--- config.mk ---
export PLATFORM = asap7
export DESIGN_NAME = note_sequencer
export DESIGN_NICKNAME = d
export VERILOG_FILES = /design/src/rtl/seq_pkg.sv /design/src/rtl/song_rom.sv /design/src/rtl/note_sequencer.sv
export SDC_FILE = /design/constraint.sdc
export NUM_CORES = 1
export LEC_CHECK = 0
export CAP_MARGIN = 20
export CELL_PAD_IN_SITES_DETAIL_PLACEMENT = 1
export CELL_PAD_IN_SITES_GLOBAL_PLACEMENT = 2
export CORE_ASPECT_RATIO = 0.7
export CORE_MARGIN = 0.75
export CORE_UTILIZATION = 40
export CORNER = TC
export CTS_CLUSTER_DIAMETER = 10
export DETAILED_ROUTE_END_ITERATION = 7
export DONT_BUFFER_PORTS = 1
export MAX_ROUTING_LAYER = M5
export PLACE_DENSITY_LB_ADDON = 0.1
export SYNTH_ARGS = -nofsm -noshare
export SYNTH_HDL_FRONTEND = slang
export SYNTH_SLANG_ARGS = --single-unit
--- constraint.sdc ---
# times in ps, capacitances in fF
create_clock -name clk_in -period 514 [get_ports clk_in]
set_input_delay 51.4 -clock clk_in [delete_from_list [all_inputs] [get_ports clk_in]]
set_output_delay 51.4 -clock clk_in [all_outputs]
set_load 0.5 [all_outputs]
--- src/rtl/seq_pkg.sv ---
// Shared types for the note sequencer: song entry layout, FSM states and width constants.
// DEFAULT_TUNE is the built-in song used when no SONG parameter is supplied.
package seq_pkg;

    localparam int TONE_W  = 10;
    localparam int BEATS_W = 4;
    localparam int ENTRY_W = TONE_W + BEATS_W + 1;

    typedef struct packed {
        logic [TONE_W-1:0]  tone;
        logic [BEATS_W-1:0] beats;
        logic               last;
    } entry_t;

    typedef enum logic [2:0] {
        S_IDLE  = 3'd0,
        S_FETCH = 3'd1,
        S_LOAD  = 3'd2,
        S_PLAY  = 3'd3,
        S_GAP   = 3'd4
    } state_t;

    // Entry 0 occupies the least significant bits; the top entry carries the last flag.
    localparam logic [8*ENTRY_W-1:0] DEFAULT_TUNE = {
        10'd523, 4'd2, 1'b1,
        10'd494, 4'd1, 1'b0,
        10'd440, 4'd1, 1'b0,
        10'd392, 4'd1, 1'b0,
        10'd349, 4'd1, 1'b0,
        10'd330, 4'd1, 1'b0,
        10'd294, 4'd1, 1'b0,
        10'd262, 4'd1, 1'b0
    };

endpackage

--- src/rtl/song_rom.sv ---
// Synchronous song ROM: the entry at addr_in appears on data_out one clock later.
// Contents come from the flat SONG vector, entry i at bits [i*ENTRY_W +: ENTRY_W].
module song_rom
    import seq_pkg::*;
#(
    parameter int ROM_DEPTH = 64,
    parameter int ADDR_W    = (ROM_DEPTH > 1) ? $clog2(ROM_DEPTH) : 1,
    parameter logic [ROM_DEPTH*ENTRY_W-1:0] SONG = '0
) (
    input  logic                clk_in,
    input  logic                rst_n_in,
    input  logic [ADDR_W-1:0]   addr_in,
    output logic [ENTRY_W-1:0]  data_out
);

    logic [ENTRY_W-1:0] w_mem [ROM_DEPTH];
    logic [ENTRY_W-1:0] r_data;

    for (genvar g = 0; g < ROM_DEPTH; g++) begin : g_mem
        assign w_mem[g] = SONG[g*ENTRY_W +: ENTRY_W];
    end

    always_ff @(posedge clk_in or negedge rst_n_in) begin
        if (!rst_n_in) begin
            r_data <= '0;
        end else begin
            r_data <= w_mem[addr_in];
        end
    end

    assign data_out = r_data;

endmodule

--- src/rtl/note_sequencer.sv ---
// Song sequencer: walks the song ROM, driving an oscillator's tone index and sample-step
// pulse, with per-note beat timing, an optional silent gap after each note and looping.
module note_sequencer
    import seq_pkg::*;
#(
    parameter int STEP_DIV   = 2083,
    parameter int BEAT_STEPS = 6000,
    parameter int GAP_STEPS  = 480,
    parameter int ROM_DEPTH  = 64,
    parameter int IDX_W      = (ROM_DEPTH > 1) ? $clog2(ROM_DEPTH) : 1,
    parameter logic [ROM_DEPTH*ENTRY_W-1:0] SONG = (ROM_DEPTH*ENTRY_W)'(DEFAULT_TUNE)
) (
    input  logic              clk_in,
    input  logic              rst_n_in,
    input  logic              start_in,
    input  logic              stop_in,
    input  logic              loop_in,
    output logic              step_out,
    output logic [TONE_W-1:0] tone_out,
    output logic              gate_out,
    output logic              busy_out,
    output logic              done_out,
    output logic [IDX_W-1:0]  note_idx_out,
    output logic [2:0]        dbg_state_out
);

    localparam int DIV_W     = (STEP_DIV > 1) ? $clog2(STEP_DIV) : 1;
    localparam int MAX_COUNT = (16*BEAT_STEPS > GAP_STEPS) ? 16*BEAT_STEPS : GAP_STEPS;
    localparam int CNT_W     = $clog2(MAX_COUNT + 1);

    localparam logic [DIV_W-1:0] DIV_LAST = DIV_W'(STEP_DIV - 1);
    localparam logic [CNT_W-1:0] GAP_LAST = CNT_W'((GAP_STEPS > 0) ? GAP_STEPS - 1 : 0);
    localparam logic [IDX_W-1:0] IDX_LAST = IDX_W'(ROM_DEPTH - 1);

    // Index of the final step pulse of a note; a beats field of zero means 16 beats.
    function automatic logic [CNT_W-1:0] play_last(input logic [BEATS_W-1:0] beats);
        logic [BEATS_W:0] eff;
        eff = (beats == '0) ? (BEATS_W+1)'(16) : {1'b0, beats};
        return CNT_W'(eff * BEAT_STEPS - 1);
    endfunction

    state_t              r_state;
    logic [DIV_W-1:0]    r_div;
    logic                r_step;
    logic [CNT_W-1:0]    r_cnt;
    logic [CNT_W-1:0]    r_play_last;
    logic                r_last;
    logic [IDX_W-1:0]    r_idx;
    logic [TONE_W-1:0]   r_tone;
    logic                r_gate;
    logic                r_busy;
    logic                r_done;

    logic [DIV_W-1:0]    w_div_next;
    logic [ENTRY_W-1:0]  w_rom_data;
    entry_t              w_rom;
    logic                w_adv;
    logic                w_wrap;

    song_rom #(
        .ROM_DEPTH (ROM_DEPTH),
        .ADDR_W    (IDX_W),
        .SONG      (SONG)
    ) u_rom (
        .clk_in   (clk_in),
        .rst_n_in (rst_n_in),
        .addr_in  (r_idx),
        .data_out (w_rom_data)
    );

    assign w_rom      = entry_t'(w_rom_data);
    assign w_div_next = (r_div == DIV_LAST) ? '0 : r_div + 1'b1;

    // r_step mirrors "divider == STEP_DIV-1", so it doubles as the counting strobe.
    assign w_adv  = r_step &&
                    (((r_state == S_PLAY) && (r_cnt == r_play_last) && (GAP_STEPS == 0)) ||
                     ((r_state == S_GAP)  && (r_cnt == GAP_LAST)));
    assign w_wrap = r_last || (r_idx == IDX_LAST);

    always_ff @(posedge clk_in or negedge rst_n_in) begin
        if (!rst_n_in) begin
            r_div  <= '0;
            r_step <= 1'b0;
        end else begin
            r_div  <= w_div_next;
            r_step <= (w_div_next == DIV_LAST);
        end
    end

    always_ff @(posedge clk_in or negedge rst_n_in) begin
        if (!rst_n_in) begin
            r_state     <= S_IDLE;
            r_cnt       <= '0;
            r_play_last <= '0;
            r_last      <= 1'b0;
            r_idx       <= '0;
            r_tone      <= '0;
            r_gate      <= 1'b0;
            r_busy      <= 1'b0;
            r_done      <= 1'b0;
        end else begin
            r_done <= 1'b0;
            if ((r_state != S_IDLE) && stop_in) begin
                r_state <= S_IDLE;
                r_cnt   <= '0;
                r_idx   <= '0;
                r_tone  <= '0;
                r_gate  <= 1'b0;
                r_busy  <= 1'b0;
            end else begin
                case (r_state)
                    S_IDLE: begin
                        if (start_in && !stop_in) begin
                            r_state <= S_FETCH;
                            r_idx   <= '0;
                            r_busy  <= 1'b1;
                        end
                    end
                    S_FETCH: begin
                        r_state <= S_LOAD;
                    end
                    S_LOAD: begin
                        r_tone      <= w_rom.tone;
                        r_gate      <= (w_rom.tone != '0);
                        r_last      <= w_rom.last;
                        r_play_last <= play_last(w_rom.beats);
                        r_cnt       <= '0;
                        r_state     <= S_PLAY;
                    end
                    S_PLAY: begin
                        if (r_step) begin
                            if (r_cnt == r_play_last) begin
                                r_cnt   <= '0;
                                r_gate  <= 1'b0;
                                r_state <= S_GAP;
                            end else begin
                                r_cnt <= r_cnt + 1'b1;
                            end
                        end
                    end
                    S_GAP: begin
                        if (r_step) begin
                            r_cnt <= (r_cnt == GAP_LAST) ? '0 : r_cnt + 1'b1;
                        end
                    end
                    default: begin
                        r_state <= S_IDLE;
                    end
                endcase

                // Advance decision overrides whatever the note/gap branch chose above.
                if (w_adv) begin
                    if (!w_wrap) begin
                        r_idx   <= r_idx + 1'b1;
                        r_state <= S_FETCH;
                    end else if (loop_in) begin
                        r_idx   <= '0;
                        r_state <= S_FETCH;
                    end else begin
                        r_idx   <= '0;
                        r_tone  <= '0;
                        r_gate  <= 1'b0;
                        r_busy  <= 1'b0;
                        r_done  <= 1'b1;
                        r_state <= S_IDLE;
                    end
                end
            end
        end
    end

    assign step_out      = r_step;
    assign tone_out      = r_tone;
    assign gate_out      = r_gate;
    assign busy_out      = r_busy;
    assign done_out      = r_done;
    assign note_idx_out  = r_idx;
    assign dbg_state_out = r_state;

endmodule

# ---- Word-level counts from Yosys, hierarchy flattened
# Memory sizes are Yosys's and may differ from the RTL's. A register that Yosys moved wholly into a read port is not among the register bits.
# Index checks and enable logic that the tools add are counted.
dict set report totals {
  reg_bits 70
  mem_bits_ro 960
  output_inout_bits 23
  mem_count 1
}
# name depth word_bits rd rd_ports_with_merged_regs wr line_no
set memory_table {}
lappend memory_table {{(name not given)} 64 15 1 1 0 song_rom.sv:27} ;# r_data <= w_mem[addr_in];
dict set report op_classes {
  addsub 4
  multipliers 1
  eq_ne 15
  n_mux 43
  n_bitwise 2
  reduce_logical 18
}
# op n
set op_table {}
lappend op_table {{2-to-1 mux 17 bit} 5}
lappend op_table {{one-hot mux 17 bit (3 select lines)} 1}
lappend op_table {{2-to-1 mux 10 bit} 5}
lappend op_table {{2-to-1 mux 6 bit} 5}
lappend op_table {{equality test 12 bit (second input constant)} 2}
lappend op_table {{2-to-1 mux 1 bit} 18}
lappend op_table {{adder 17 x 1 -> 17 bit (second input constant)} 1}
lappend op_table {{equality test 17 bit} 1}
lappend op_table {{equality test 17 x 9 -> 1 bit (second input constant)} 1}
lappend op_table {{subtractor 17 x 1 -> 17 bit (second input constant)} 1}
lappend op_table {{2-to-1 mux 3 bit} 5}
lappend op_table {{one-hot mux 3 bit (5 select lines)} 1}
lappend op_table {{multiplier 5 x 9 -> 13 bit (second input constant)} 1}
lappend op_table {{adder 12 x 1 -> 12 bit (second input constant)} 1}
lappend op_table {{2-to-1 mux 12 bit} 1}
lappend op_table {{nonzero test 10 bit} 1}
lappend op_table {{inequality test 3 x 2 -> 1 bit (second input constant)} 3}
lappend op_table {{nonzero test 3 bit} 3}
lappend op_table {{inverter 6 -> 7 bit} 1}
lappend op_table {{adder 6 x 1 -> 6 bit (second input constant)} 1}
lappend op_table {{equality test 3 x 2 -> 1 bit (second input constant)} 2}
lappend op_table {{equality test 6 bit (second input constant)} 1}
lappend op_table {{2-to-1 mux 5 bit} 1}
lappend op_table {{logical AND 1 bit} 4}
lappend op_table {{15 further kinds} 17}

# ---- Logic depth before layout (Yosys ltp)
# Gate-level depths: netlist (run 1).
dict set report logic_depth {
  depth_word 8
  mapped_depth 8
  ltp_nobuf 6
}

# ---- Cells and area by module
# From an unflattened synthesis (run 1), not the netlist that was laid out.
dict set report unflattened {
  cells_unflattened 425
  hier_area_um2 62.373
}
# module instances cells_per_inst area_each_um2 seq_area_each_um2
set by_module_without_submodules {}
lappend by_module_without_submodules {note_sequencer 1 376 55.273 25.398}
lappend by_module_without_submodules {song_rom 1 49 7.100 3.791}

# ---- Worst setup path before layout (run 1)
# Ideal clock, no wire load.
dict set report synth_path {
  path_kind {register -> register}
  start {register r_cnt[0]}
  end {register r_idx[4], in the netlist note_idx_out[4]}
  setup_time_ps 28.3
  t_arrival_ps 311.7
  required_time_ps 485.7
  slack_ps 174.0
  path_stages_with_launch 7
  period_less_slack_ps 340.0
  path_cell_list {DFFASRHQNx1 -> BUFx6f -> OR5x2 -> OR4x1 -> OR5x1 -> OR5x1 -> OAI21x1}
}
dict set report synth_via {
  elab_chain_len 5
}
# item line_no
set synth_rtl {}
lappend synth_rtl {{start, declared} note_sequencer.sv:45} ;# logic [CNT_W-1:0] r_cnt;
lappend synth_rtl {{start signal, assigned} note_sequencer.sv:137} ;# r_cnt <= r_cnt + 1'b1;
lappend synth_rtl {{start signal, assigned} note_sequencer.sv:143} ;# r_cnt <= (r_cnt == GAP_LAST) ? '0 : r_cnt + 1'b1;
lappend synth_rtl {{equality test 17 x 9 -> 1 bit *} note_sequencer.sv:77} ;# ((r_state == S_GAP) && (r_cnt == GAP_LAST)));
lappend synth_rtl {{logical AND 1 bit *} note_sequencer.sv:77}
lappend synth_rtl {{logical AND 1 bit *} note_sequencer.sv:75} ;# assign w_adv = r_step &&
lappend synth_rtl {{nonzero test 3 bit (no source line) or 2-to-1 mux 6 bit (tied branches)} -}
lappend synth_rtl {{AND reduction 2 bit (no source line) or 2-to-1 mux 6 bit (tied branches)} -}
lappend synth_rtl {{end signal, assigned} note_sequencer.sv:154} ;# r_idx <= r_idx + 1'b1;
lappend synth_rtl {{end, declared} note_sequencer.sv:48} ;# logic [IDX_W-1:0] r_idx;
# Mark *: on every way between the ends. The rest lies on a longest branch, timed or not.
# A chain may end at the register's enable or synchronous reset.

# ---- Final worst setup path (run 1)
dict set report layout_path {
  start {register r_cnt[0]}
  end {register r_idx[2], in the netlist note_idx_out[2]}
}
# The elaborated chain is that of the path after synthesis.

==> results of run 1 <==
==> critical path, cell delays in order, from the launching register on <==
cell         delay [ps]
DFFASRHQNx1          88
OR5x2                78
OR4x1                45
OR5x1                64
NOR2x2               26
AND3x1               27
AO221x2              21
==> report_power, final <==
part           switching, W  total, W  internal, W  leakage [nW]
Clock             0.0000596  0.000111    0.0000517          2.10
Combinational     0.0000741  0.000142    0.0000680          28.8
Sequential        0.0000249  0.000171     0.000146          10.9
==> cell usage in the layout, fill, tap and decap left out, types with 4 or more instances in the layout <==
cell	synthesis	layout
XNOR2x2	8	8
TIEHIx1	1	70
OR3x1	16	16
AOI21x1	10	10
AND3x1	20	20
OA21x2	10	10
AND4x1	7	7
OR4x1	12	12
INVx1	49	49
BUFx4	0	9
AO21x2	4	4
AND5x1	5	5
NOR2x1	14	14
OR5x1	9	9
OAI21x1	12	12
OR2x2	10	10
AO21x1	13	13
AND2x2	21	21
NAND2x1	29	29
DFFASRHQNx1	70	70
XOR2x2	12	12
OA211x2	15	15
==> stage by stage <==
step | power, W | util | setup slack [ps]
3_5_place_dp | 0.000314 | 0.434 | 149
2_1_floorplan | 0.000303 | - | 174
5_1_grt | 0.000444 | 0.448 | 135
4_1_cts | 0.000428 | 0.448 | 145
6_report | 0.000425 | 0.448 | 144
3_3_place_gp | 0.000313 | 0.434 | 153
==> cells by family after synthesis <==
family,after synthesis
and+or+nand+nor,151
other,1
xor gates and xnor gates,20
AOI/OAI and AO/OA,67
DFF,70
buffers and inverters,67
==> registers in the layout, summed over array words and instances (netlist names), 3 cells and up <==
name,count
note_idx_out,6
r_div,12
r_cnt,17
u_rom.data_out,10
dbg_state_out,3
tone_out,10
r_play_last,7
==> metal layers <==
| layer | global-route usage | vias to the layer above | share of wire |
|---|---|---|---|
| M3 | 0.141 | 130 | 0.45 |
| M7 | - | - | 0 |
| M5 | 0.0158 | 0 | 0.021 |
| M2 | 0.195 | 2091 | 0.47 |
| M6 | - | 0 | 0 |
| M4 | 0.0286 | 23 | 0.063 |
| M1 | - | 1338 | - |
==> worst max path at each step <==
stage                   from              end  slack (ps)  depth (start not counted)
CTS                 r_cnt[0]  note_idx_out[2]         145                          6
finish              r_cnt[0]  note_idx_out[2]         144                          6
global route        r_cnt[0]        r_cnt[11]         135                          6
floorplan           r_cnt[0]  note_idx_out[4]         174                          6
global placement    r_cnt[0]  note_idx_out[2]         153                          6
detailed placement  r_cnt[0]  note_idx_out[2]         149                          6
==> layout make-up <==
cell class / instances / area, um2 / share of cell area
flip-flops and latches: 70 / 26.5 / 0.434
tie cells: 70 / 3.06 / 0.0500
clock buffers: 11 / 1.33 / 0.0217
well taps: 72 / 2.10 / 0.0343
repair buffers: 4 / 0.408 / 0.00667
multi-input cells: 238 / 25.2 / 0.411
clock inverters: 4 / 0.350 / 0.00572
inverters: 50 / 2.23 / 0.0365
==> flow_summary.toml, run 1 <==
[layout]
layout.cell_area.non_filler_um2 = 61.2
fillCellCount = 857
finalNonFillerCells = 519
fin_nets = 448
n_antenna_cell = 0
drive_gt1_frac = 0.246
area_overhead_of_the_layout_relative_to_synthesis_pct = 10.6

[detailed_routing]
m4RoutedLength_um = 67
avgRoutedWirePerCell_um = 2.03
antenna_violating_nets_post_route = 0
drt_pass1_iterations = 3
avgViaCountPerCell = 6.90
route.vias.total = 3582
m3WireLength_um = 474
drc_errors = 0
m2Wirelength_um = 492
initialDrtViolationCount = 97
post_route_wl_um = 1060

[clocking]
clock_sinks = 70
cts.reportedPaths.clkPinSlew_ps = 24
ctsHoldBuffers = 2
cts.path.max_buffers = 2
cts-root-buf = "BUFx4"
tritoncts_clock_tree = "built"
clk-insertion-delay-late_ps = 63
clock_tree.htree_level_count = 3
cts_setup_buffers = 0
numCtsBuffers = 9

[synthesis]
postSynthRegisterBits = 70
postSynthAreaPerCell_um2 = 0.147
dominantRegCellSynth = "DFFASRHQNx1"
syn_inst = 376
synth_largest_area_cell = "DFFASRHQNx1"
yosys.cell_count.top_type = "DFFASRHQNx1"
synthXorXnorAreaFrac = 0.0580
synth_largest_type_area_fraction = 0.480
synth_compound_area_frac = 0.133
ranking_of_synthesized_cells_by_area = "DFFASRHQNx1, NAND2x1, INVx1"
ys_seq_area_frac = 0.480
synth.lib_cells_used.distinct = 33
largest_family_of_logic_cells_by_synthesized_area = "simple AND/OR/NAND/NOR gates"
ys_top_cells_by_count = "DFFASRHQNx1, INVx1, NAND2x1, AND2x2, AND3x1"
yosys.area_share.simple = 0.264
post_synth_fa_ha_maj_area_fraction = 0
netlist_area_um2 = 55.3
postSynth.asyncResetShare = 1.00
synth.yosys.warnings = 1

[global_route]
first_global_vias = 3351
grtUsageTotal = 0.101
grt_first_pass_wirelength_um = 1720
grt_start_max_net_pins = 71
grt-ovfl-total = 0

[sta]
timing_worst_slew_pin_value_ps = 116
final-setup-viol-count = 0
skew_ps = 4.16
max_freq_ghz = 2.71
slew_headroom = 0.639
final_layout_setup_total_negative_slack_ps = 0
timing.final.crit_share = 0.719
whs_ps = 9.93
timing.final.crit_period_ps = 370
finalHoldViolations = 0
maxSlewViolCount = 0
unrepaired_setup_endpoints_after_global_routing = "no"

[setup_path]
ff2ff_setup_slack_ps = 144
worst_r2r_end = "note_idx_out[2]"
startpoint_type = "flop"
cp-end-kind = "flop"
worst-endpoint-required_ps = 560
critical_path_class = "flop to flop"
reg2reg_from = "r_cnt[0]"
cp.arrival_ps = 415
critical_path_peak_fanout = 8
r2r_cells = 6

[pwr]
power_density_nw_per_um2 = 6940
p_leak_nw = 41.8
power.ir.vdd_worst_mv = 2.32

[floorplan]
placementRows = 36
start_util = 0.405
die_h_um = 11.3
die_w_um = 15.6
area_of_the_die_um2 = 176
floorplan.core_area_um2 = 136
floorplan.io_pins = 28

[run_status]
outcome = "completed"

[placement]
io_buffers = 0
gp_congestion = 0.596
post-dp-hpwl_um = 767
post_dp_cell_area_um2 = 59.2
placed_cells_incl_taps = 501

[hold_path]
hp-class = "primary input to asynchronous set/reset pin"

[job]
drv.max_cap_violation_count = 0
Note: power is estimated with default switching activity, not from simulation.
==> run 2: changes to the inputs <==
- clock period: 514 -> 370 ps (I/O delays scaled with it)
==> flow_summary.toml, run 2 (synthesized netlist as in run 1, its figures left out) <==
[sta]
final-setup-viol-count = 0
timing_worst_slew_pin_value_ps = 116
slew_headroom = 0.638
skew_ps = 4.10
timing.final.crit_share = 0.928
timing.final.crit_period_ps = 344
max_freq_ghz = 2.91
fin_ws_ps = 26.5
unrepaired_setup_endpoints_after_global_routing = "no"
maxSlewViolCount = 0
finalHoldViolations = 0
final_layout_setup_total_negative_slack_ps = 0

[setup_path]
critical_path_cell_by_cell = "OR5x2 > OR4x1 > OR5x1 > NOR2x2 > AND3x1 > AO221x2"
r2r_cells = 6
worst-endpoint-required_ps = 416
critical_path_class = "flop to flop"
reg2reg_from = "r_cnt[2]"
critPathSlowestCell = "DFFASRHQNx1"
cp-end-kind = "flop"
ff2ff_setup_slack_ps = 26
timing.critical_path.slowest_cell_delay_ps = 79
worst_r2r_end = "note_idx_out[2]"
cp.arrival_ps = 390
startpoint_type = "flop"
critical_path_peak_fanout = 7

[clocking]
tritoncts_clock_tree = "built"
cts_setup_buffers = 0
clk-insertion-delay-late_ps = 63
clock_sinks = 70
cts-root-buf = "BUFx4"
clock_tree.htree_level_count = 3
cts.reportedPaths.clkPinSlew_ps = 24
cts.path.max_buffers = 2
numCtsBuffers = 9

[detailed_routing]
antenna_violating_nets_post_route = 0
drt_pass1_iterations = 4
avgRoutedWirePerCell_um = 1.97
drc_errors = 0
avgViaCountPerCell = 6.79
post_route_wl_um = 1060
initialDrtViolationCount = 145
route.vias.total = 3654

[layout]
regMostFlops = "r_cnt"
area_overhead_of_the_layout_relative_to_synthesis_pct = 13.6
fin_nets = 466
layout.cell_area.non_filler_um2 = 62.8
largest_reg_flops = 17
mostFrequentLayoutCells = "DFFASRHQNx1, TIEHIx1, INVx1, NAND2x1, AND2x2"
n_antenna_cell = 0
drive_gt1_frac = 0.277
largestRegisters = "r_cnt x17, r_div x12"
fillCellCount = 881

[hold_path]
hold_depth = 3
hp-class = "primary input to flop"
timing.hold.worst.start = "loop_in"
worstHoldEndpoint = "done_out"

[pwr]
clockPowerShare = 0.268
power_frac_comb = 0.346
p_sw_frac = 0.369
power.ir.vdd_worst_mv = 2.65
power_density_nw_per_um2 = 9640
pwr-share-seq = 0.385
intPower_w = 0.000382
p_leak_nw = 45.1
netSwitchingPower_w = 0.000223

[global_route]
grtUsageTotal = 0.101
grt-ovfl-total = 0
grt_start_max_net_pins = 70
grt_first_pass_wirelength_um = 1740
first_global_vias = 3429

[placement]
gp_congestion = 0.567
post_dp_cell_area_um2 = 60.5
place_ws_ps = 30.9
io_buffers = 0
post-dp-hpwl_um = 776

[floorplan]
die_h_um = 11.3
area_of_the_die_um2 = 176
start_util = 0.405
die_w_um = 15.6
placementRows = 36
floorplan.core_area_um2 = 136
floorplan.io_pins = 28

[run_status]
outcome = "completed"

[job]
drv.max_cap_violation_count = 0
==> run 2: worst max path at each step <==
stage / from / end / slack [ps] / depth (start not counted)
floorplan: r_cnt[0] / note_idx_out[4] / 30 / 6
global placement: r_cnt[2] / note_idx_out[2] / 35 / 6
detailed placement: r_cnt[2] / note_idx_out[2] / 31 / 6
CTS: r_cnt[2] / note_idx_out[2] / 27 / 6
global route: r_cnt[2] / note_idx_out[2] / 20 / 6
finish: r_cnt[2] / note_idx_out[2] / 26 / 6
==> run 2: layout make-up <==
type,instances,area [um2],share of cell area
multi-input combinational,238,25.2,0.400
clock inverter,4,0.335,0.00534
sequential,70,26.5,0.422
clock buffer,12,1.47,0.0234
tap,72,2.10,0.0334
tie,70,3.06,0.0487
timing repair buffer,22,1.94,0.0309
inverter,50,2.23,0.0355
==> run 2: layer usage <==
layer	track usage	wire (um)
M2	0.200	497
M4	0.0234	64
M7	-	0
M6	-	0
M5	0.0144	19
M3	0.143	479
==> run 2: per-stage QoR <==
step	hold slack [ps]	total power [W]	cells	util
finish	4.44	0.000606	538	0.460
global route	2.90	0.000632	538	0.460
CTS	2.79	0.000611	538	0.460
detailed placement	17.0	0.000444	516	0.443
global placement	17.0	0.000443	516	0.443
floorplan	15.8	0.000421	445	-
==> run 2: what timing repair did <==
action / 4_1_cts / 5_1_grt
hold endpoints to repair: 73 / 0
endpoints found under the setup margin: 0 / 0
hold buffers: 6 / 0
==> run 2: power groups by stage <==
stage / Clock, W / Combinational, W / Sequential [W]
floorplan: 0 / 0.000185 / 0.000235
global placement: 0 / 0.000204 / 0.000239
detailed placement: 0 / 0.000204 / 0.000239
CTS: 0.000165 / 0.000211 / 0.000234
global route: 0.000171 / 0.000223 / 0.000237
finish: 0.000162 / 0.000210 / 0.000234
==> run 2: critical path: cells and delay by family (launching register included) <==
kind	cells	cell delay [ps]
AO/OA/AOI/OAI	1	21
AND/OR/NAND/NOR	5	224
flip-flops	1	79
